### src/rtl/wb_arbiter.sv
// Write-back arbiter: three producers feed private 2-entry FIFOs that a
// round-robin scheduler drains, one entry per cycle, onto a registered write port.

module wb_arb_fifo #(
    parameter int W = 36
) (
    input  logic         clk,
    input  logic         rst,
    input  logic         push_valid,
    output logic         ready,
    input  logic [W-1:0] push_entry,
    input  logic         pop,
    output logic         nonempty,
    output logic [W-1:0] head
);
    logic [W-1:0] mem [2];
    logic         wp, rp;
    logic [1:0]   count;
    logic         push, do_pop;

    // ready comes from the registered count only, so a pop in the same cycle
    // never reopens a full FIFO early.
    assign ready    = (count < 2'd2);
    assign nonempty = (count != 2'd0);
    assign push     = push_valid & ready;
    assign do_pop   = pop & nonempty;
    assign head     = mem[rp];

    always_ff @(posedge clk or negedge rst) begin
        if (!rst) begin
            wp    <= 1'b0;
            rp    <= 1'b0;
            count <= 2'd0;
        end else begin
            if (push)   wp <= ~wp;
            if (do_pop) rp <= ~rp;
            case ({push, do_pop})
                2'b10:   count <= count + 2'd1;
                2'b01:   count <= count - 2'd1;
                default: count <= count;
            endcase
        end
    end

    always_ff @(posedge clk) begin
        if (push) mem[wp] <= push_entry;
    end
endmodule

module wb_arbiter #(
    parameter int W_DATA = 32,
    parameter int W_ADDR = 4,
    parameter int DEPTH  = 2
) (
    input  logic              clk,
    input  logic              rst,
    input  logic              alu_valid_i,
    output logic              alu_ready_o,
    input  logic [W_ADDR-1:0] alu_addr_i,
    input  logic [W_DATA-1:0] alu_data_i,
    input  logic              ld_valid_i,
    output logic              ld_ready_o,
    input  logic [W_ADDR-1:0] ld_addr_i,
    input  logic [W_DATA-1:0] ld_data_i,
    input  logic              br_valid_i,
    output logic              br_ready_o,
    input  logic [W_ADDR-1:0] br_addr_i,
    input  logic [W_DATA-1:0] br_data_i,
    output logic              wb_o,
    output logic [W_ADDR-1:0] wb_r_o,
    output logic [W_DATA-1:0] wb_data_o,
    output logic              stall_o,
    output logic              busy_o
);
    localparam int N_SRC = 3;
    localparam int W_ENT = W_ADDR + W_DATA;

    typedef struct packed {
        logic [W_ADDR-1:0] addr;
        logic [W_DATA-1:0] data;
    } wb_ent_t;

    logic [N_SRC-1:0]            src_valid, src_ready, nonempty, pop;
    logic [N_SRC-1:0][W_ENT-1:0] src_entry, head;
    logic [1:0]                  rr, rr_base, cand, gnt_idx;
    logic                        gnt_vld;
    wb_ent_t                     gnt_ent;

    function automatic logic [1:0] wrap3(input logic [2:0] v);
        logic [2:0] t;
        t = (v >= 3'd3) ? v - 3'd3 : v;
        return t[1:0];
    endfunction

    assign src_valid = {br_valid_i, ld_valid_i, alu_valid_i};
    assign src_entry = {{br_addr_i, br_data_i}, {ld_addr_i, ld_data_i}, {alu_addr_i, alu_data_i}};

    generate
        for (genvar i = 0; i < N_SRC; i++) begin : g_src
            wb_arb_fifo #(.W(W_ENT)) u_fifo (
                .clk        (clk),
                .rst        (rst),
                .push_valid (src_valid[i]),
                .ready      (src_ready[i]),
                .push_entry (src_entry[i]),
                .pop        (pop[i]),
                .nonempty   (nonempty[i]),
                .head       (head[i])
            );
        end
    endgenerate

    assign alu_ready_o = src_ready[0];
    assign ld_ready_o  = src_ready[1];
    assign br_ready_o  = src_ready[2];
    assign stall_o     = ~&src_ready;
    assign busy_o      = (|nonempty) | wb_o;

    // Scan from the farthest slot back to rr so the nearest candidate wins last.
    always_comb begin
        gnt_vld = 1'b0;
        gnt_idx = 2'd0;
        cand    = 2'd0;
        rr_base = (rr == 2'd3) ? 2'd0 : rr;
        for (int k = N_SRC - 1; k >= 0; k--) begin
            cand = wrap3({1'b0, rr_base} + 3'(k));
            if (nonempty[cand]) begin
                gnt_vld = 1'b1;
                gnt_idx = cand;
            end
        end
    end

    always_comb begin
        pop = '0;
        if (gnt_vld) pop[gnt_idx] = 1'b1;
    end

    assign gnt_ent = wb_ent_t'(head[gnt_idx]);

    always_ff @(posedge clk or negedge rst) begin
        if (!rst) begin
            rr        <= 2'd0;
            wb_o      <= 1'b0;
            wb_r_o    <= '0;
            wb_data_o <= '0;
        end else begin
            wb_o <= gnt_vld;
            if (gnt_vld) begin
                rr        <= wrap3({1'b0, gnt_idx} + 3'd1);
                wb_r_o    <= gnt_ent.addr;
                wb_data_o <= gnt_ent.data;
            end
        end
    end
endmodule

### config.mk
export PLATFORM = ihp-sg13g2
export DESIGN_NAME = wb_arbiter
export DESIGN_NICKNAME = d
export VERILOG_FILES = /design/src/rtl/wb_arbiter.sv
export SDC_FILE = /design/constraint.sdc
export NUM_CORES = 1
export LEC_CHECK = 0
export ABC_AREA = 1
export CAP_MARGIN = 20
export CORE_MARGIN = 20
export CORE_UTILIZATION = 40
export CTS_CLUSTER_SIZE = 7
export DETAILED_ROUTE_END_ITERATION = 10
export DONT_BUFFER_PORTS = 1
export SLEW_MARGIN = 20
export SYNTH_ARGS = -nofsm -noshare
export SYNTH_HDL_FRONTEND = slang
export SYNTH_HIERARCHICAL = 1
export SYNTH_SLANG_ARGS = --single-unit
### constraint.sdc
create_clock -name clk -period 1.6 [get_ports clk]
set_input_delay 0.08 -clock clk [delete_from_list [all_inputs] [get_ports clk]]
set_output_delay 0.08 -clock clk [all_outputs]
set_load 0.005 [all_outputs]
### ihp-sg13g2_excerpts/config.mk
# From ihp-sg13g2/config.mk (excerpt)
# The design's config.mk overrides what is set with ?=.
export DONT_USE_CELLS += \
sg13g2_lgcp_1 \
sg13g2_sighold \
sg13g2_slgcp_1 \
sg13g2_dfrbp_2
export IO_PLACER_V ?= Metal2
export IO_PLACER_H ?= Metal3
export MIN_ROUTING_LAYER    ?= Metal2
export MAX_ROUTING_LAYER    ?= Metal5
### ihp-sg13g2_excerpts/tech.lef
# From ihp-sg13g2/lef/sg13g2_tech.lef (excerpt)
LAYER Metal1
  TYPE ROUTING ;
  DIRECTION HORIZONTAL ;
  PITCH 0.42 ;
  WIDTH 0.16 ;
END Metal1
LAYER Metal2
  TYPE ROUTING ;
  DIRECTION VERTICAL ;
  PITCH 0.48 ;
  WIDTH 0.20 ;
END Metal2
LAYER Metal3
  TYPE ROUTING ;
  DIRECTION HORIZONTAL ;
  PITCH 0.42 ;
  WIDTH 0.20 ;
END Metal3
LAYER Metal4
  TYPE ROUTING ;
  DIRECTION VERTICAL ;
  PITCH 0.48 ;
  WIDTH 0.20 ;
END Metal4
LAYER Metal5
  TYPE ROUTING ;
  DIRECTION HORIZONTAL ;
  PITCH 0.42 ;
  WIDTH 0.20 ;
END Metal5
# From ihp-sg13g2/lef/sg13g2_stdcell.lef (excerpt)
SITE CoreSite
  CLASS CORE ;
  SIZE 0.48 BY 3.78 ;
END CoreSite
### ihp-sg13g2_excerpts/setRC.tcl
# From ihp-sg13g2/setRC.tcl (excerpt)
# kohm/um and pF/um, for estimates until the routed wires are extracted.
set_layer_rc -layer Metal2 -resistance 2.53519E-03 -capacitance 1.69121E-04
set_layer_rc -layer Metal3 -resistance 1.54329E-03 -capacitance 1.82832E-04
set_layer_rc -layer Metal4 -resistance 6.31424E-04 -capacitance 1.66454E-04
set_layer_rc -layer Metal5 -resistance 6.84051E-04 -capacitance 8.57431E-05
set_wire_rc -signal -resistance 2.07259E-03 -capacitance 1.73072E-04
set_wire_rc -clock -resistance 2.48603E-03 -capacitance 1.44812E-04
### ihp-sg13g2_excerpts/cells.lib
/* An excerpt, not the whole library; the values are those that the flow read. Cells: for some kinds
   of gate, the type with the most instances after synthesis (run 1). It also covers part of the
   worst setup path after layout (run 1). Delay tables are given for some arcs of that path. Further
   tables are examples, with their first few index points only. Everything else is left out. */
/* ihp-sg13g2/lib/sg13g2_stdcell_typ_1p20V_25C.lib */
library (sg13g2_stdcell_typ_1p20V_25C) {
  delay_model : table_lookup;
  capacitive_load_unit (1,pf);
  leakage_power_unit : "1pW";
  time_unit : "1ns";
  voltage_unit : "1V";
  nom_temperature : 25;
  nom_voltage : 1.2;
  operating_conditions (sg13g2_stdcell_typ_1p20V_25C) {
    process : 1;
    temperature : 25;
    voltage : 1.2;
  }
  lu_table_template (TIMING_DELAY_7x7ds1) {
    variable_1 : input_net_transition;
    variable_2 : total_output_net_capacitance;
  }
  power_lut_template (passive_POWER_7x1ds1) {
    variable_1 : input_transition_time;
  }
  cell (sg13g2_dfrbpq_1) {
    area : 48.9888;
    cell_leakage_power : 510.516;
    pin (Q) {
      direction : "output";
      function : "IQ";
      timing () {
        related_pin : "CLK";
        timing_sense : non_unate;
        timing_type : rising_edge;
        cell_rise (TIMING_DELAY_7x7ds1) {
          index_1 ("0.0186, 0.0966, 0.174, 0.3294, 0.6408, 1.263, 2.5074");
          index_2 ("0.001, 0.0234, 0.039, 0.0648, 0.108, 0.18, 0.3");
          values ( \
            "0.156312, 0.221556, 0.264872, 0.336742, 0.456284, 0.655461, 0.98727", \
            "0.193883, 0.259702, 0.303134, 0.374646, 0.494267, 0.693571, 1.02603", \
            "0.219552, 0.28525, 0.328671, 0.400172, 0.519756, 0.718981, 1.05283", \
            "0.258003, 0.323679, 0.367198, 0.438686, 0.558207, 0.75734, 1.0894", \
            "0.313349, 0.378983, 0.422406, 0.494019, 0.613563, 0.812697, 1.14462", \
            "0.389671, 0.455303, 0.498808, 0.570266, 0.689911, 0.889149, 1.22102", \
            "0.492522, 0.55849, 0.601935, 0.673454, 0.793027, 0.992345, 1.32417" \
          );
        }
      }
    }
    pin (CLK) {
      direction : "input";
      capacitance : 0.00276968;
      internal_power () {
        rise_power (passive_POWER_7x1ds1) {
          index_1 ("0.0186, 0.0966, 0.174");
          values ( \
            "0.0110468, 0.0106605, 0.0106869" \
          );
        }
      }
    }
    pin (D) {
      direction : "input";
      capacitance : 0.00141962;
    }
    pin (RESET_B) {
      direction : "input";
      capacitance : 0.00508666;
    }
    ff (IQ,IQN) {
      clear : "RESET_B'";
      clocked_on : "CLK";
      next_state : "D";
    }
  }
  cell (sg13g2_inv_1) {
    area : 5.4432;
    cell_leakage_power : 63.0032;
    pin (Y) {
      direction : "output";
      function : "!(A)";
    }
    pin (A) {
      direction : "input";
      capacitance : 0.00286745;
    }
  }
  cell (sg13g2_nand2_1) {
    area : 7.2576;
    cell_leakage_power : 81.2456;
    pin (Y) {
      direction : "output";
      function : "!(A*B)";
    }
    pin (A) {
      direction : "input";
      capacitance : 0.00288593;
    }
    pin (B) {
      direction : "input";
      capacitance : 0.00297812;
    }
  }
  cell (sg13g2_nand2b_2) {
    area : 14.5152;
    pin (Y) {
      direction : "output";
      function : "!(!A_N*B)";
      timing () {
        related_pin : "B";
        timing_sense : negative_unate;
        timing_type : combinational;
        cell_fall (TIMING_DELAY_7x7ds1) {
          index_1 ("0.0186, 0.0966, 0.174, 0.3294, 0.6408, 1.263, 2.5074");
          index_2 ("0.001, 0.0468, 0.078, 0.1296, 0.216, 0.36, 0.6");
          values ( \
            "0.0274965, 0.129096, 0.195818, 0.305778, 0.489816, 0.795967, 1.30659", \
            "0.0485484, 0.170376, 0.237851, 0.348011, 0.532262, 0.838785, 1.34963", \
            "0.0602434, 0.206255, 0.277839, 0.389677, 0.573805, 0.880281, 1.39175", \
            "0.0761152, 0.262702, 0.346226, 0.467526, 0.655995, 0.963397, 1.47363", \
            "0.099079, 0.347005, 0.453088, 0.598841, 0.810331, 1.13004, 1.64208", \
            "0.131598, 0.468002, 0.607383, 0.796731, 1.05601, 1.42521, 1.97253", \
            "0.178514, 0.631787, 0.824381, 1.07649, 1.41881, 1.88333, 2.53376" \
          );
        }
      }
    }
    pin (A_N) {
      direction : "input";
      capacitance : 0.00219968;
    }
    pin (B) {
      direction : "input";
      capacitance : 0.00561566;
    }
  }
  cell (sg13g2_nor2_1) {
    area : 7.2576;
    pin (Y) {
      direction : "output";
      function : "!(A+B)";
      timing () {
        related_pin : "B";
        timing_sense : negative_unate;
        timing_type : combinational;
        cell_fall (TIMING_DELAY_7x7ds1) {
          index_1 ("0.0186, 0.0966, 0.174, 0.3294, 0.6408, 1.263, 2.5074");
          index_2 ("0.001, 0.0234, 0.039, 0.0648, 0.108, 0.18, 0.3");
          values ( \
            "0.0219387, 0.0737406, 0.108211, 0.165142, 0.260506, 0.419373, 0.68405", \
            "0.0431965, 0.119781, 0.157191, 0.215366, 0.310773, 0.469518, 0.734276", \
            "0.0545436, 0.154157, 0.198188, 0.261703, 0.359724, 0.518755, 0.783124", \
            "0.0688692, 0.205559, 0.262306, 0.339533, 0.449556, 0.615191, 0.880689", \
            "0.0873237, 0.280785, 0.358076, 0.459941, 0.597672, 0.790102, 1.0737", \
            "0.10902, 0.384406, 0.495475, 0.63532, 0.822689, 1.06863, 1.40788", \
            "0.131103, 0.515321, 0.67762, 0.882984, 1.14255, 1.48329, 1.92656" \
          );
        }
      }
    }
    pin (A) {
      direction : "input";
      capacitance : 0.00304068;
    }
    pin (B) {
      direction : "input";
      capacitance : 0.00291906;
    }
  }
  cell (sg13g2_o21ai_1) {
    area : 9.072;
    cell_leakage_power : 126.64;
    pin (Y) {
      direction : "output";
      function : "!((A1+A2)*B1)";
    }
    pin (A1) {
      direction : "input";
      capacitance : 0.00337155;
    }
    pin (A2) {
      direction : "input";
      capacitance : 0.0033406;
    }
    pin (B1) {
      direction : "input";
      capacitance : 0.00320963;
    }
  }
}
Word-level counts from Yosys, hierarchy flattened
Memories as Yosys holds them, arrays and structs flattened.
Index checks and enable logic that the tools add are counted.

storage, ports and cells
  flip-flop bits (word level) = 51
  latch bits = 0
  memory bits (writable) = 216
  bits in read-only memories = 0
  input bits = 113
  output and inout port bits = 42
  word-level logic and storage cells = 102
  memories = 3

cells by class
  add/sub/neg operators = 13
  multipliers = 0
  divide/modulo/power cells = 0
  $lt $le $gt $ge = 12
  equality and inequality tests = 7
  shift-type cells = 0
  mux-type cells = 31
  bitwise logic cells = 13
  reductions and logical operators = 10

memory list
  memory               depth  bits a word  rd ports  clocked after memory_dff  write ports  line  text
  g_src[0].u_fifo.mem  2      36           1         0                         1            16    logic [W-1:0] mem [2];
  g_src[1].u_fifo.mem  2      36           1         0                         1            16
  g_src[2].u_fifo.mem  2      36           1         0                         1            16

operators with widths
  operator                                              count
  binary-select mux 36 bit (select 2 bit)               1
  2-to-1 mux 36 bit                                     1
  2-to-1 mux 2 bit                                      8
  2-to-1 mux 1 bit                                      13
  < comparator 2 x 3 -> 1 bit (second input constant)   4
  case mux 2 bit (2 select lines)                       3
  nonzero test 2 bit                                    6
  >= comparator 3 x 2 -> 1 bit (second input constant)  3
  == test 2 bit (second input constant)                 4
  subtractor 2 bit (second input constant)              4
  adder 2 x 1 -> 2 bit (second input constant)          3
  adder 2 x 1 -> 3 bit (second input constant)          2
  AND 1 bit                                             6
  binary-select mux 1 bit (select 2 bit)                3
  == test 2 x 1 -> 1 bit (second input constant)        3
  < comparator 2 bit (second input constant)            3
  inverter 1 bit                                        6
  subtractor 2 x 1 -> 2 bit (second input constant)     3
  adder 2 x 2 -> 3 bit (second input constant)          1
  2-to-1 mux 3 bit                                      1
  AND reduction 3 bit                                   1
  OR reduction 3 bit                                    1
  demux 1 bit (select 2 bit)                            1
  >= comparator 2 x 1 -> 1 bit (second input constant)  1
  4 further kinds                                       4

Longest topological paths before layout
Gate-level depths: netlist (run 1).

  word-level depth = 18
  gate-level depth with buffers = 14
  mapped depth without buffers = 12

By module
Netlist (run 1), hierarchy kept.

modules (own cells, without submodules)
  module       instances  cells an instance  area an instance (µm²)  sequential area each (µm²)
  wb_arb_fifo  3          333                6531.8                  3723.1
  wb_arbiter   1          311                4829.9                  1910.6

Worst setup path before layout (run 1)
No wires, ideal clock.

  kind = register to register
  start = register g_src[1].u_fifo.count[1]
  end = register g_src[0].u_fifo.count[0]
  setup time = 0.120 ns
  data arrival time = 1.203 ns
  required time = 1.480 ns
  path slack = 0.277 ns
  cell stages (with the launch flop) = 14
  path buffers = 2
  clock period less this slack = 1.323 ns
  path through = dfrbpq_1 nor2_1 inv_1 inv_1 nor2_1 nor2_2 a21oi_2 inv_2 nor3_2 buf_8 buf_16 nand2_1 nor2b_1 nor2b_1

on the way
  longest elaborated chain between the ends = 14
  elaborated cells on any way between the ends = 24
  classes of those cells = order compare (2); eq/ne (2); mux (16); bitwise (1); reduce/logical (3)

RTL lines
  item                                                                                                      line  text
  start: declaration                                                                                        18    logic [1:0] count;
  start signal: assignment                                                                                  38    2'b10: count <= count + 2'd1;
  start signal: assignment                                                                                  39    2'b01: count <= count - 2'd1;
  start signal: assignment                                                                                  40    default: count <= count;
  nonzero test 2 bit *                                                                                      24    assign nonempty = (count != 2'd0);
  via nonempty[1]                                                                                           83    logic [N_SRC-1:0] src_valid, src_ready, nonempty, pop;
  binary-select mux 1 bit (select 2 bit)                                                                    127   if (nonempty[cand]) begin
  2-to-1 mux 1 bit (implied by the code)                                                                    127
  2-to-1 mux 2 bit (3 in a row)                                                                             127
  < comparator 2 x 3 -> 1 bit (implied by the code) / >= comparator 2 x 1 -> 1 bit (equally long branches)  136   if (gnt_vld) pop[gnt_idx] = 1'b1;
  logical AND 1 bit (implied by the code)                                                                   136
  2-to-1 mux 1 bit (implied by the code)                                                                    136
  demux 1 bit (select 2 bit)                                                                                136
  2-to-1 mux 3 bit *                                                                                        136
  via pop[0]                                                                                                83
  AND 1 bit *                                                                                               26    assign do_pop = pop & nonempty;
  == test 2 x 1 -> 1 bit / == test 2 bit (equally long branches)                                            37    case ({push, do_pop})
  case mux 2 bit (2 select lines) / nonzero test 2 bit (equally long branches)                              n/a
  end signal: assignment                                                                                    38
  end signal: assignment                                                                                    39
  end signal: assignment                                                                                    40
  end: declaration                                                                                          18

The timed path passes the listed nets; every way through them passes the cells marked *. The select of a mux whose other input is x is not followed.
A chain may end at the register's enable or synchronous reset.

Worst setup path in the final report (run 1)
  start = register g_src[1].u_fifo.count[1]
  end = register wb_data_o[25]

on the way
  longest elaborated chain between the ends = 8
  elaborated cells on any way between the ends = 15
  classes of those cells = mux (14); reduce/logical (1)

RTL lines
  item                                     line  text
  nonzero test 2 bit *                     24
  via nonempty[1]                          83
  binary-select mux 1 bit (select 2 bit)   127
  2-to-1 mux 1 bit (implied by the code)   127
  2-to-1 mux 2 bit (3 in a row)            127
  binary-select mux 36 bit (select 2 bit)  139   assign gnt_ent = wb_ent_t'(head[gnt_idx]);
  2-to-1 mux 36 bit (implied by the code)  139
  end signal: assignment                   152   wb_data_o <= gnt_ent.data;
  end: declaration                         71    output logic [W_DATA-1:0] wb_data_o,

Marks and branches as above.

The excerpt's cells in the synthesized netlist (run 1)
instances and area
  cell                           count  total area (µm²)
  dfrbpq_1                       267    13080.0
  nand2_1                        239    1734.6
  o21ai_1                        217    1968.6
  inv_1                          161    876.4
  nand2b_2                       32     464.5
  nor2_1                         8      58.1
  types not in the excerpt (21)  386    6243.4
  total                          1310   24425.5

Cell delays on the worst setup path of the routed design (run 1)
Extracted parasitics: loads include the wires, and delays are computed at the effective capacitance, not at the whole load.

start of the path
  kind = register to register
  clock arrival at the launching flip-flop = 0.3031 ns

arcs
  cell      timing arc  edge in and out  input wire delay (ns)  slew at the input (ns)  fanout  load capacitance (pF)  cell delay (ns)
  dfrbpq_1  CLK -> Q    rise -> rise     0.0000                 0.0240                  4       0.0239                 0.2254
  nor2_1    B -> Y      rise -> fall     0.0003                 0.1031                  2       0.0101                 0.0759
  inv_2     A -> Y      fall -> rise     0.0001                 0.0527                  4       0.0223                 0.0610
  inv_1     A -> Y      rise -> fall     0.0002                 0.0567                  3       0.0149                 0.0697
  nor2_1    A -> Y      fall -> rise     0.0000                 0.0582                  1       0.0058                 0.0830
  nand4_1   D -> Y      rise -> fall     0.0001                 0.0708                  1       0.0072                 0.1500
  nand2_1   A -> Y      fall -> rise     0.0001                 0.1148                  2       0.0095                 0.0806
  nand2_1   A -> Y      rise -> fall     0.0001                 0.0635                  1       0.0061                 0.0671
  nand2_2   A -> Y      fall -> rise     0.0000                 0.0523                  4       0.0174                 0.0558
  buf_2     A -> X      rise -> rise     0.0002                 0.0494                  8       0.0590                 0.1575
  buf_1     A -> X      rise -> rise     0.0020                 0.1264                  4       0.0322                 0.1817
  nand2b_2  B -> Y      rise -> fall     0.0005                 0.1370                  1       0.0074                 0.0733
  nand3_1   A -> Y      fall -> rise     0.0001                 0.0531                  1       0.0069                 0.0551
  a21oi_2   B1 -> Y     rise -> fall     0.0001                 0.0521                  1       0.0024                 0.0304

at the end point
  data arrival time = 1.6734 ns
  required time = 1.7904 ns
  path slack = 0.1170 ns

==> results of run 1 <==
==> how the worst max path moves through the flow <==
stage | from | end | slack (ns) | cells after the start
2_1_floorplan | g_src[1].u_fifo/count[1]$_DFFE_PN0P_ | g_src[0].u_fifo/count[0]$_DFFE_PN0P_ | 0.28 | 13
3_3_place_gp | g_src[1].u_fifo/count[1]$_DFFE_PN0P_ | wb_data_o[30]$_DFFE_PN0P_ | 0.1 | 13
3_5_place_dp | g_src[1].u_fifo/count[1]$_DFFE_PN0P_ | wb_data_o[30]$_DFFE_PN0P_ | 0.06 | 13
4_1_cts | g_src[2].u_fifo/count[1]$_DFFE_PN0P_ | busy_o | 0.04 | 6
5_1_grt | g_src[2].u_fifo/count[1]$_DFFE_PN0P_ | wb_data_o[25]$_DFFE_PN0P_ | -0.002 | 12
6_report | g_src[1].u_fifo/count[1]$_DFFE_PN0P_ | wb_data_o[25]$_DFFE_PN0P_ | 0.12 | 13
==> cell usage after synthesis (10+ instances only) <==
cell      number  area [um^2]
dfrbpq_1     267        13080
nand2_1      239         1735
o21ai_1      217         1969
inv_1        161        876.4
mux2_1       108         1960
nand2b_1      76        689.5
nand3_1       43        390.1
nand2b_2      32        464.5
a21oi_2       30        435.5
buf_16        30         1361
buf_8         30        707.6
a21oi_1       14        127.0
nand2_2       10        108.9
==> what timing repair did <==
item                                   4_1_cts  5_1_grt
resized for setup                            0       10
setup buffers                                0        2
endpoints found under the hold margin      255        0
hold buffers                               113        0
setup endpoints to repair                    0       38
==> routing by layer <==
| layer | vias to the layer above | wire (um) | global-route usage |
|---|---|---|---|
| Metal3 | 120 | 22380 | 0.1296 |
| Metal5 | - | 2 | 0 |
| Metal1 | 5074 | - | - |
| Metal4 | 2 | 829 | 0.001470 |
| Metal2 | 4334 | 25430 | 0.1786 |
==> power breakdown <==
part	total [mW]	switching (mW)	internal, mW
Combinational	10.1	5.30	4.79
Sequential	15.0	1.27	13.7
Clock	6.19	2.07	4.12
Total	31.2	8.65	22.6
==> stage by stage <==
stage               std cells  power [mW]  hold WS, ns
finish                   1746       31.25       0.2723
global route             1746       32.91       0.2435
CTS                      1735       31.22       0.2407
detailed placement       1571       24.76       0.2107
global placement         1571       24.47       0.2095
floorplan                1523       23.69       0.1770
==> kinds of logic after synthesis <==
group,Yosys count,synth area share
flip-flops,267,0.5355
AO/OA/AOI/OAI,262,0.1041
XOR/XNOR,7,0.004160
buffers and inverters,244,0.1294
multiplexers,108,0.08023
other,3,0.0008914
AND/OR/NAND/NOR,419,0.1457
==> tightest hold or removal path, stage by stage <==
cell	delay, ns
dlygate4sd3_1	0.36
inv_1	0.05
o21ai_1	0.06
==> registers in the layout (all words and copies together), names as in the netlist <==
signal              flops
g_src.u_fifo/mem      216
wb_data_o              32
g_src.u_fifo/count      6
wb_r_o                  4
g_src.u_fifo/rp         3
g_src.u_fifo/wp         3
rr                      2
wb_o                    1
==> cell usage in the layout, fill, tap and decap left out <==
cell type / synthesis / final
mux2_1: 108 / 108
inv_4: 3 / 3
a21o_1: 1 / 1
buf_1: 4 / 111
nor2b_1: 6 / 6
nor2_2: 1 / 2
nand2b_2: 32 / 32
xnor2_1: 7 / 7
a21oi_1: 14 / 14
buf_8: 30 / 17
dfrbpq_1: 267 / 267
buf_2: 9 / 12
nand3_1: 43 / 43
nand4_1: 2 / 2
tiehi: 3 / 216
buf_4: 3 / 4
dlygate4sd3_1: 0 / 113
inv_2: 4 / 5
buf_16: 30 / 41
nand2_1: 239 / 239
a21oi_2: 30 / 30
nand2_2: 10 / 10
nand2b_1: 76 / 76
nor2_1: 8 / 7
nor3_2: 1 / 2
o21ai_1: 217 / 217
inv_1: 161 / 161
==> final cells by class <==
| cell class | count | share of cell area |
|---|---|---|
| tie | 216 | 0.05435 |
| clock buffer | 50 | 0.07183 |
| inverter | 168 | 0.03258 |
| sequential | 267 | 0.4535 |
| timing repair buffer | 248 | 0.1042 |
| multi-input combinational | 796 | 0.2834 |
| clock inverter | 1 | 0.0001887 |
==> run metrics, run 1 <==
slowest stage delay, CP 0.23 ns; initial core utilization 0.4092; Ys Warns 6; CTS Buffer Depth 3; cell count after synthesis 1,310; Die X 287.1 um; input/output buffers 0; #FFs+latches synth 267; crit start category flop; core footprint 0.05969 mm^2; reg2reg setup slack 0.12 ns; Syn Area/Cell 18.65 um^2; share of layout cells above drive strength 1 0.09049; number of buffers created by CTS 48; Setup CP Type flop to flop; Leak 2126 nW; Initial DRC Count 421; CTS tree built; max-fanout violation count 0; final worst setup slack 0.1170 ns; Clock Latency Late Sink 0.31 ns; final core area utilization 0.4833; register area share after synthesis 0.5355; filler cell count 3,415; area of the die 0.08243 mm^2; post-place setup slack 0.05798 ns; PwrDens 1083 mW/mm^2; CP bufs+invs 4; Chip Height 287.1 um; WP data required 1.79 ns; Yosys cell types 27; routed wire length 48.64 mm; worst-path cell chain nor2_1 > inv_2 > inv_1 > nor2_1 > nand4_1 > nand2_1 > nand2_1 > nand2_2 > buf_2 > buf_1 > nand2b_2 > nand3_1 > a21oi_2; GRT Residual Overflow 0; reg2reg start g_src[1].u_fifo/count[1]$_DFFE_PN0P_; Max Fclk 674.3 MHz; min Tclk post-route 1.483 ns; skew final 0.006883 ns; Register-to-Register Path Depth 13; DP Area 0.02480 mm^2; fin nets 1,858; CP Max Fanout 8; Routed WL per cell 27.86 um; antenna diode count 0; Primary FF master, synth dfrbpq_1; # clock sinks 267; Antenna Violating Nets Remaining 0; drt pass-1 iters 4; R2R Path End wb_data_o[25]$_DFFE_PN0P_; Worst VDD drop 35.67 mV; final setup fails 0; max cap viols 0; data arrival time of the critical path 1.67 ns; hold crit path type input pin to flop; first-pass GRT wire length 71.16 mm; DRC violation count after routing 0; Final Hold Vio Count 0; dpl hpwl 37.90 mm; clk slew on worst S/H paths 0.02 ns; Final Max Tran Viols 0; vias in the first global route 10,080; Site Rows 64; run status finished, final reports clean; via density per instance 5.458; well tap count 0; multi-input logic area 0.008174 mm^2; WHS Endpoint g_src[0].u_fifo/mem[0][9]$_DFFE_PP_; Vias 9,530; pin count of the biggest net entering global routing 31; Worst-Margin Slew 0.2679 ns; Post-Syn Area 0.02443 mm^2; H-tree Lvls 3; Slew HR 0.8932; FF/Latch Area 0.01308 mm^2; design area 0.02885 mm^2; CP endpoint kind flop; WHS Path Cells 3; Tot GR Track Use 0.07624; I/O pin total 155; final period utilization 0.9269; Fin Setup TNS 0 ns; Root Driver buf_8; initial antenna violation count 0; worst hold start alu_data_i[9]; area delta synth->final 18.10%; crit-path leading delay family simple AND/OR/NAND/NOR gates; Final Wtd Congestion 0.5051; Crit-path slowest cell dfrbpq_1
Power figures use the tool's default switching activity.
==> run 2: changes to the inputs <==
--- a/config.mk
+++ b/config.mk
@@ -8,7 +8,7 @@
 export ABC_AREA = 1
 export CAP_MARGIN = 20
 export CORE_MARGIN = 20
-export CORE_UTILIZATION = 40
+export CORE_UTILIZATION = 30
 export CTS_CLUSTER_SIZE = 7
 export DETAILED_ROUTE_END_ITERATION = 10
 export DONT_BUFFER_PORTS = 1
==> constraint.sdc (replaced) <==
create_clock -name clk -period 1.47 [get_ports clk]
set_input_delay 0.0735 -clock clk [delete_from_list [all_inputs] [get_ports clk]]
set_output_delay 0.0735 -clock clk [all_outputs]
set_load 0.005 [all_outputs]
==> run 2 against run 1 <==
  * Final cell count increased by 0.11%
  * Via count is 0.41% higher
  * Die area is 28% higher
  * Largest power group unchanged
==> run metrics, run 2 (same netlist as run 1, synthesis figures left out) <==
Top reg by flops g_src.u_fifo/mem; I/O pin total 155; drt pass-1 iters 4; max cap viols 0; crit-path leading delay family simple AND/OR/NAND/NOR gates; design area 0.02917 mm^2; data arrival time of the critical path 1.54 ns; DRC violation count after routing 0; Worst VDD drop 99.32 mV; Leak 3354 nW; initial antenna violation count 0; routed wl Metal4 940 um; final worst setup slack 0.07416 ns; Vias 9,569; input/output buffers 0; Tot GR Track Use 0.06353; Max Fclk 716.4 MHz; Final Hold Vio Count 0; CP endpoint kind flop; H-tree Lvls 3; routed wire length 52.13 mm; Slew HR 0.8797; Pwr Total 34.89 mW; first-pass GRT wire length 75.74 mm; area of the die 0.1058 mm^2; Routed WL per cell 29.82 um; Worst-Margin Slew 0.3016 ns; area delta synth->final 19.43%; reg2reg start g_src[0].u_fifo/count[0]$_DFFE_PN0P_; Antenna Violating Nets Remaining 0; run status finished, final reports clean; crit start category flop; # clock sinks 267; worst hold start g_src[0].u_fifo/mem[1][15]$_DFFE_PP_; final setup fails 0; commonest non-fill, non-tap cell in the layout dfrbpq_1; share of layout cells above drive strength 1 0.1035; max-fanout violation count 0; filler cell count 5,028; reg2reg setup slack 0.07 ns; Clock Latency Late Sink 0.27 ns; Setup CP Type flop to flop; slowest stage delay, CP 0.20 ns; PwrDens 1196 mW/mm^2; post-place setup slack 0.05383 ns; pin count of the biggest net entering global routing 27; fin nets 1,860; CP bufs+invs 3; vias in the first global route 10,060; antenna diode count 0; Metal2 wire length 28.00 mm; clk slew on worst S/H paths 0.02 ns; Root Driver buf_16; core footprint 0.07975 mm^2; DP Area 0.02486 mm^2; final period utilization 0.9496; CP Launch Point g_src[0].u_fifo/count[0]$_DFFE_PN0P_; worst-path cell chain nor2_1 > inv_2 > nand3_1 > nand4_1 > nand2_1 > nand2_1 > nand2_2 > buf_2 > buf_2 > nand2b_2 > nand3_1 > a21oi_2; Site Rows 74; Initial DRC Count 424; Chip Height 325.3 um; skew final 0.005551 ns; number of buffers created by CTS 48; CP Max Fanout 8; Crit-path slowest cell dfrbpq_1; hold crit path type flop to flop; CTS Buffer Depth 3; via density per instance 5.474; initial core utilization 0.3063; min Tclk post-route 1.396 ns; dpl hpwl 41.60 mm; well tap count 0; Largest register FFs 216; Routed Metal3 length 23.19 mm; GRT Residual Overflow 0; CTS tree built; Final Wtd Congestion 0.5009; Final Max Tran Viols 0; WP data required 1.61 ns; Die X 325.3 um; most frequent cells in the layout 266 x dfrbpq_1, 239 x nand2_1, 217 x o21ai_1; Regs by FF count g_src.u_fifo/mem: 216 flops, wb_data_o: 32 flops, g_src.u_fifo/count: 6 flops
[run 2: area by class of cell]
class / count / area, um^2 / area share
Inverter: 168 / 943.5 / 0.03234
Sequential cell: 267 / 13080 / 0.4485
Tie cell: 216 / 1568 / 0.05374
Clock inverter: 1 / 5.443 / 0.0001866
Timing Repair Buffer: 250 / 3130 / 0.1073
Clock buffer: 50 / 2268 / 0.07775
Multi-Input combinational cell: 796 / 8174 / 0.2802
[run 2: path summary, 6_finish.rpt]
check | end | cells past startpoint
max | wb_r_o[0]$_DFFE_PN0P_ | 12
min | g_src[0].u_fifo/mem[1][15]$_DFFE_PP_ | 2
max reg2reg | wb_r_o[0]$_DFFE_PN0P_ | 12
min reg2reg | g_src[0].u_fifo/mem[1][15]$_DFFE_PP_ | 2
max in group asynchronous | wb_data_o[2]$_DFFE_PN0P_ | 4
min in group asynchronous | wb_data_o[22]$_DFFE_PN0P_ | 1
[run 2: per-layer routing]
metal | global-route usage | up-vias | part of all wire
Metal1 | - | 5063 | -
Metal2 | 0.1569 | 4371 | 0.54
Metal3 | 0.1026 | 135 | 0.44
Metal4 | 0 | 0 | 0.018
Metal5 | 0 | - | 0
[run 2: power by group]
part | internal, mW | total [mW] | switching [mW]
Sequential | 14.9 | 16.3 | 1.40
Combinational | 5.47 | 11.3 | 5.86
Clock | 4.94 | 7.26 | 2.32
[run 2: repair_timing]
item | 4_1_cts | 5_1_grt
resized for setup | 1 | 13
hold buffers | 114 | 0
endpoints found under the setup margin | 1 | 37
setup buffers | 0 | 6
hold endpoints to repair | 240 | 0
pin swaps | 0 | 3
[run 2: tightest hold or removal path: cells and delay by family, from the launching register on]
kind / cells / cell delay [ns]
compound gates: 1 / 0.04
flops: 1 / 0.17
simple gates: 1 / 0.04
[run 2: stage by stage]
stage / setup TNS (ns) / cells / hold slack, ns / utilization
final: 0 / 1748 / 0.2851 / 0.3658
after CTS: 0 / 1735 / 0.2691 / 0.3637
after detailed placement: 0 / 1570 / 0.2047 / 0.3118
after floorplan: 0 / 1523 / 0.1705 / -
after global placement: 0 / 1570 / 0.2043 / 0.3118
after global routing: -0.7128 / 1748 / 0.2796 / 0.3658
==> run 3: changes to the inputs <==
--- a/config.mk
+++ b/config.mk
@@ -7,8 +7,9 @@
 export LEC_CHECK = 0
 export ABC_AREA = 1
 export CAP_MARGIN = 20
+export CORE_ASPECT_RATIO = 1.75
 export CORE_MARGIN = 20
-export CORE_UTILIZATION = 30
+export CORE_UTILIZATION = 45
 export CTS_CLUSTER_SIZE = 7
 export DETAILED_ROUTE_END_ITERATION = 10
 export DONT_BUFFER_PORTS = 1
==> run 3 against run 2 <==
  * Critical path type unchanged
  * Clock power is 0.8% lower
  * Largest power group unchanged
  * Sequential share of layout area is 0.12 points lower
  * Combinational power is essentially flat
  * Flip-flop and latch count stayed put
  * Clock skew up 0.0017 ns
  * Sequential power barely moved
  * Via count decreased by 2.5%
  * Worst hold slack barely moved
  * Largest cell class unchanged
  * Total power is 1.4% lower
  * Global-route usage grew 1.5 points
==> run metrics, run 3 (same netlist as run 1, synthesis figures left out) <==
PwrDens 1176 mW/mm^2; Routed WL per cell 25.45 um; Chip Height 348.2 um; Worst-Margin Slew 0.3201 ns; Worst VDD drop 27.44 mV; number of buffers created by CTS 48; pin count of the biggest net entering global routing 32; H-tree Lvls 3; Final Wtd Congestion 0.5072; Setup CP Type flop to flop; min Tclk post-route 1.362 ns; Die X 216.1 um; share of layout cells above drive strength 1 0.1038; area delta synth->final 19.75%; Tot GR Track Use 0.07816; Regs by FF count g_src.u_fifo/mem: 216 flops, wb_data_o: 32 flops, g_src.u_fifo/count: 6 flops; hold crit path type flop to flop; Final Hold Vio Count 0; slowest stage delay, CP 0.21 ns; crit start category flop; well tap count 0; CTS tree built; final setup fails 0; dpl hpwl 34.44 mm; Fin Setup TNS 0 ns; CP bufs+invs 4; placed cells 1,573; fin nets 1,865; Slew HR 0.8723; worst-path cell chain nor2_2 > inv_1 > inv_1 > nor2_1 > nand4_1 > nand2_1 > nand2_1 > nand2_2 > buf_4 > buf_1 > nand2b_1 > nand3_1 > nand2_1; commonest non-fill, non-tap cell in the layout dfrbpq_1; routed wire length 44.61 mm; I/O pin total 155; Largest register FFs 216; input/output buffers 0; via density per instance 5.321; CP Max Fanout 6; final worst setup slack 0.1077 ns; design area 0.02925 mm^2; DP Area 0.02496 mm^2; Max Fclk 734.0 MHz; antenna diode count 0; Clock Latency Late Sink 0.27 ns; GRT Residual Overflow 0; Final Max Tran Viols 0; data arrival time of the critical path 1.51 ns; Top reg by flops g_src.u_fifo/mem; skew final 0.007226 ns; area of the die 0.07525 mm^2; Root Driver buf_16; most frequent cells in the layout 266 x dfrbpq_1, 238 x nand2_1, 217 x o21ai_1; initial antenna violation count 0; most used cell, CP nand2_1; Site Rows 80; max-fanout violation count 0; initial core utilization 0.4598; crit-path leading delay family simple AND/OR/NAND/NOR gates; post-place setup slack -0.001467 ns; core footprint 0.05313 mm^2; drt pass-1 iters 4; Hold Worst Slack 0.2850 ns; Crit-path slowest cell dfrbpq_1; clk slew on worst S/H paths 0.02 ns; first-pass GRT wire length 66.92 mm; max cap viols 0; non-filler instance count after layout 1,753; Vias 9,328; filler cell count 2,939; CP endpoint kind flop; vias in the first global route 9,848; WP data required 1.62 ns; Antenna Violating Nets Remaining 0; DRC violation count after routing 0; Initial DRC Count 344; # clock sinks 267; final period utilization 0.9268; CTS Buffer Depth 3; Leak 1689 nW; run status finished, final reports clean
run 3: final timing paths:
path	cells after the start	from	slack (ns)	end
setup reg to reg	13	g_src[1].u_fifo/count[0]$_DFFE_PN0P_	0.11	wb_data_o[30]$_DFFE_PN0P_
min in group asynchronous	2	rst	0.48	wb_r_o[2]$_DFFE_PN0P_
setup / recovery	13	g_src[1].u_fifo/count[0]$_DFFE_PN0P_	0.11	wb_data_o[30]$_DFFE_PN0P_
max in group asynchronous	4	rst	0.38	wb_data_o[4]$_DFFE_PN0P_
hold / removal	2	g_src[0].u_fifo/mem[1][26]$_DFFE_PP_	0.28	g_src[0].u_fifo/mem[1][26]$_DFFE_PP_
hold reg to reg	2	g_src[0].u_fifo/mem[1][26]$_DFFE_PP_	0.28	g_src[0].u_fifo/mem[1][26]$_DFFE_PP_
run 3: repair_timing:
action                     4_1_cts  5_1_grt
setup buffers                    0        8
setup endpoints to repair        2       46
resized for setup                1       16
pin swaps                        0        2
gates cloned                     0        0
hold buffers                   114        0
hold endpoints to repair       255        0
run 3: through the flow:
step,utilization,total power [mW]
after floorplan,-,25.78
after global placement,0.4695,26.54
after detailed placement,0.4698,26.86
after CTS,0.5477,34.40
after global routing,0.5506,36.28
final,0.5506,34.39
run 3: final cells by class:
class,instances,area (um^2),share of cell area
Clock inverter,1,5.443,0.0001861
Inverter,168,939.9,0.03213
Tie cell,216,1568,0.05359
Timing Repair Buffer,255,3213,0.1099
Multi-Input combinational cell,796,8174,0.2794
Clock buffer,50,2268,0.07754
Sequential cell,267,13080,0.4472
run 3: power breakdown:
group | total (mW) | internal [mW] | switching [mW]
Combinational | 11.0 | 5.50 | 5.46
Sequential | 16.2 | 14.9 | 1.33
Clock | 7.20 | 4.94 | 2.26
run 3: worst min-delay path, stage by stage, from the launching register on:
cell	delay, ns
dfrbpq_1	0.17
nand2_1	0.04
o21ai_1	0.04
run 3: layer usage:
metal | global-route usage | vias up | wire length (um)
Metal5 | 0 | - | 0
Metal4 | 0.003149 | 0 | 1115
Metal3 | 0.1240 | 126 | 19820
Metal2 | 0.1935 | 4097 | 23670
Metal1 | - | 5105 | -
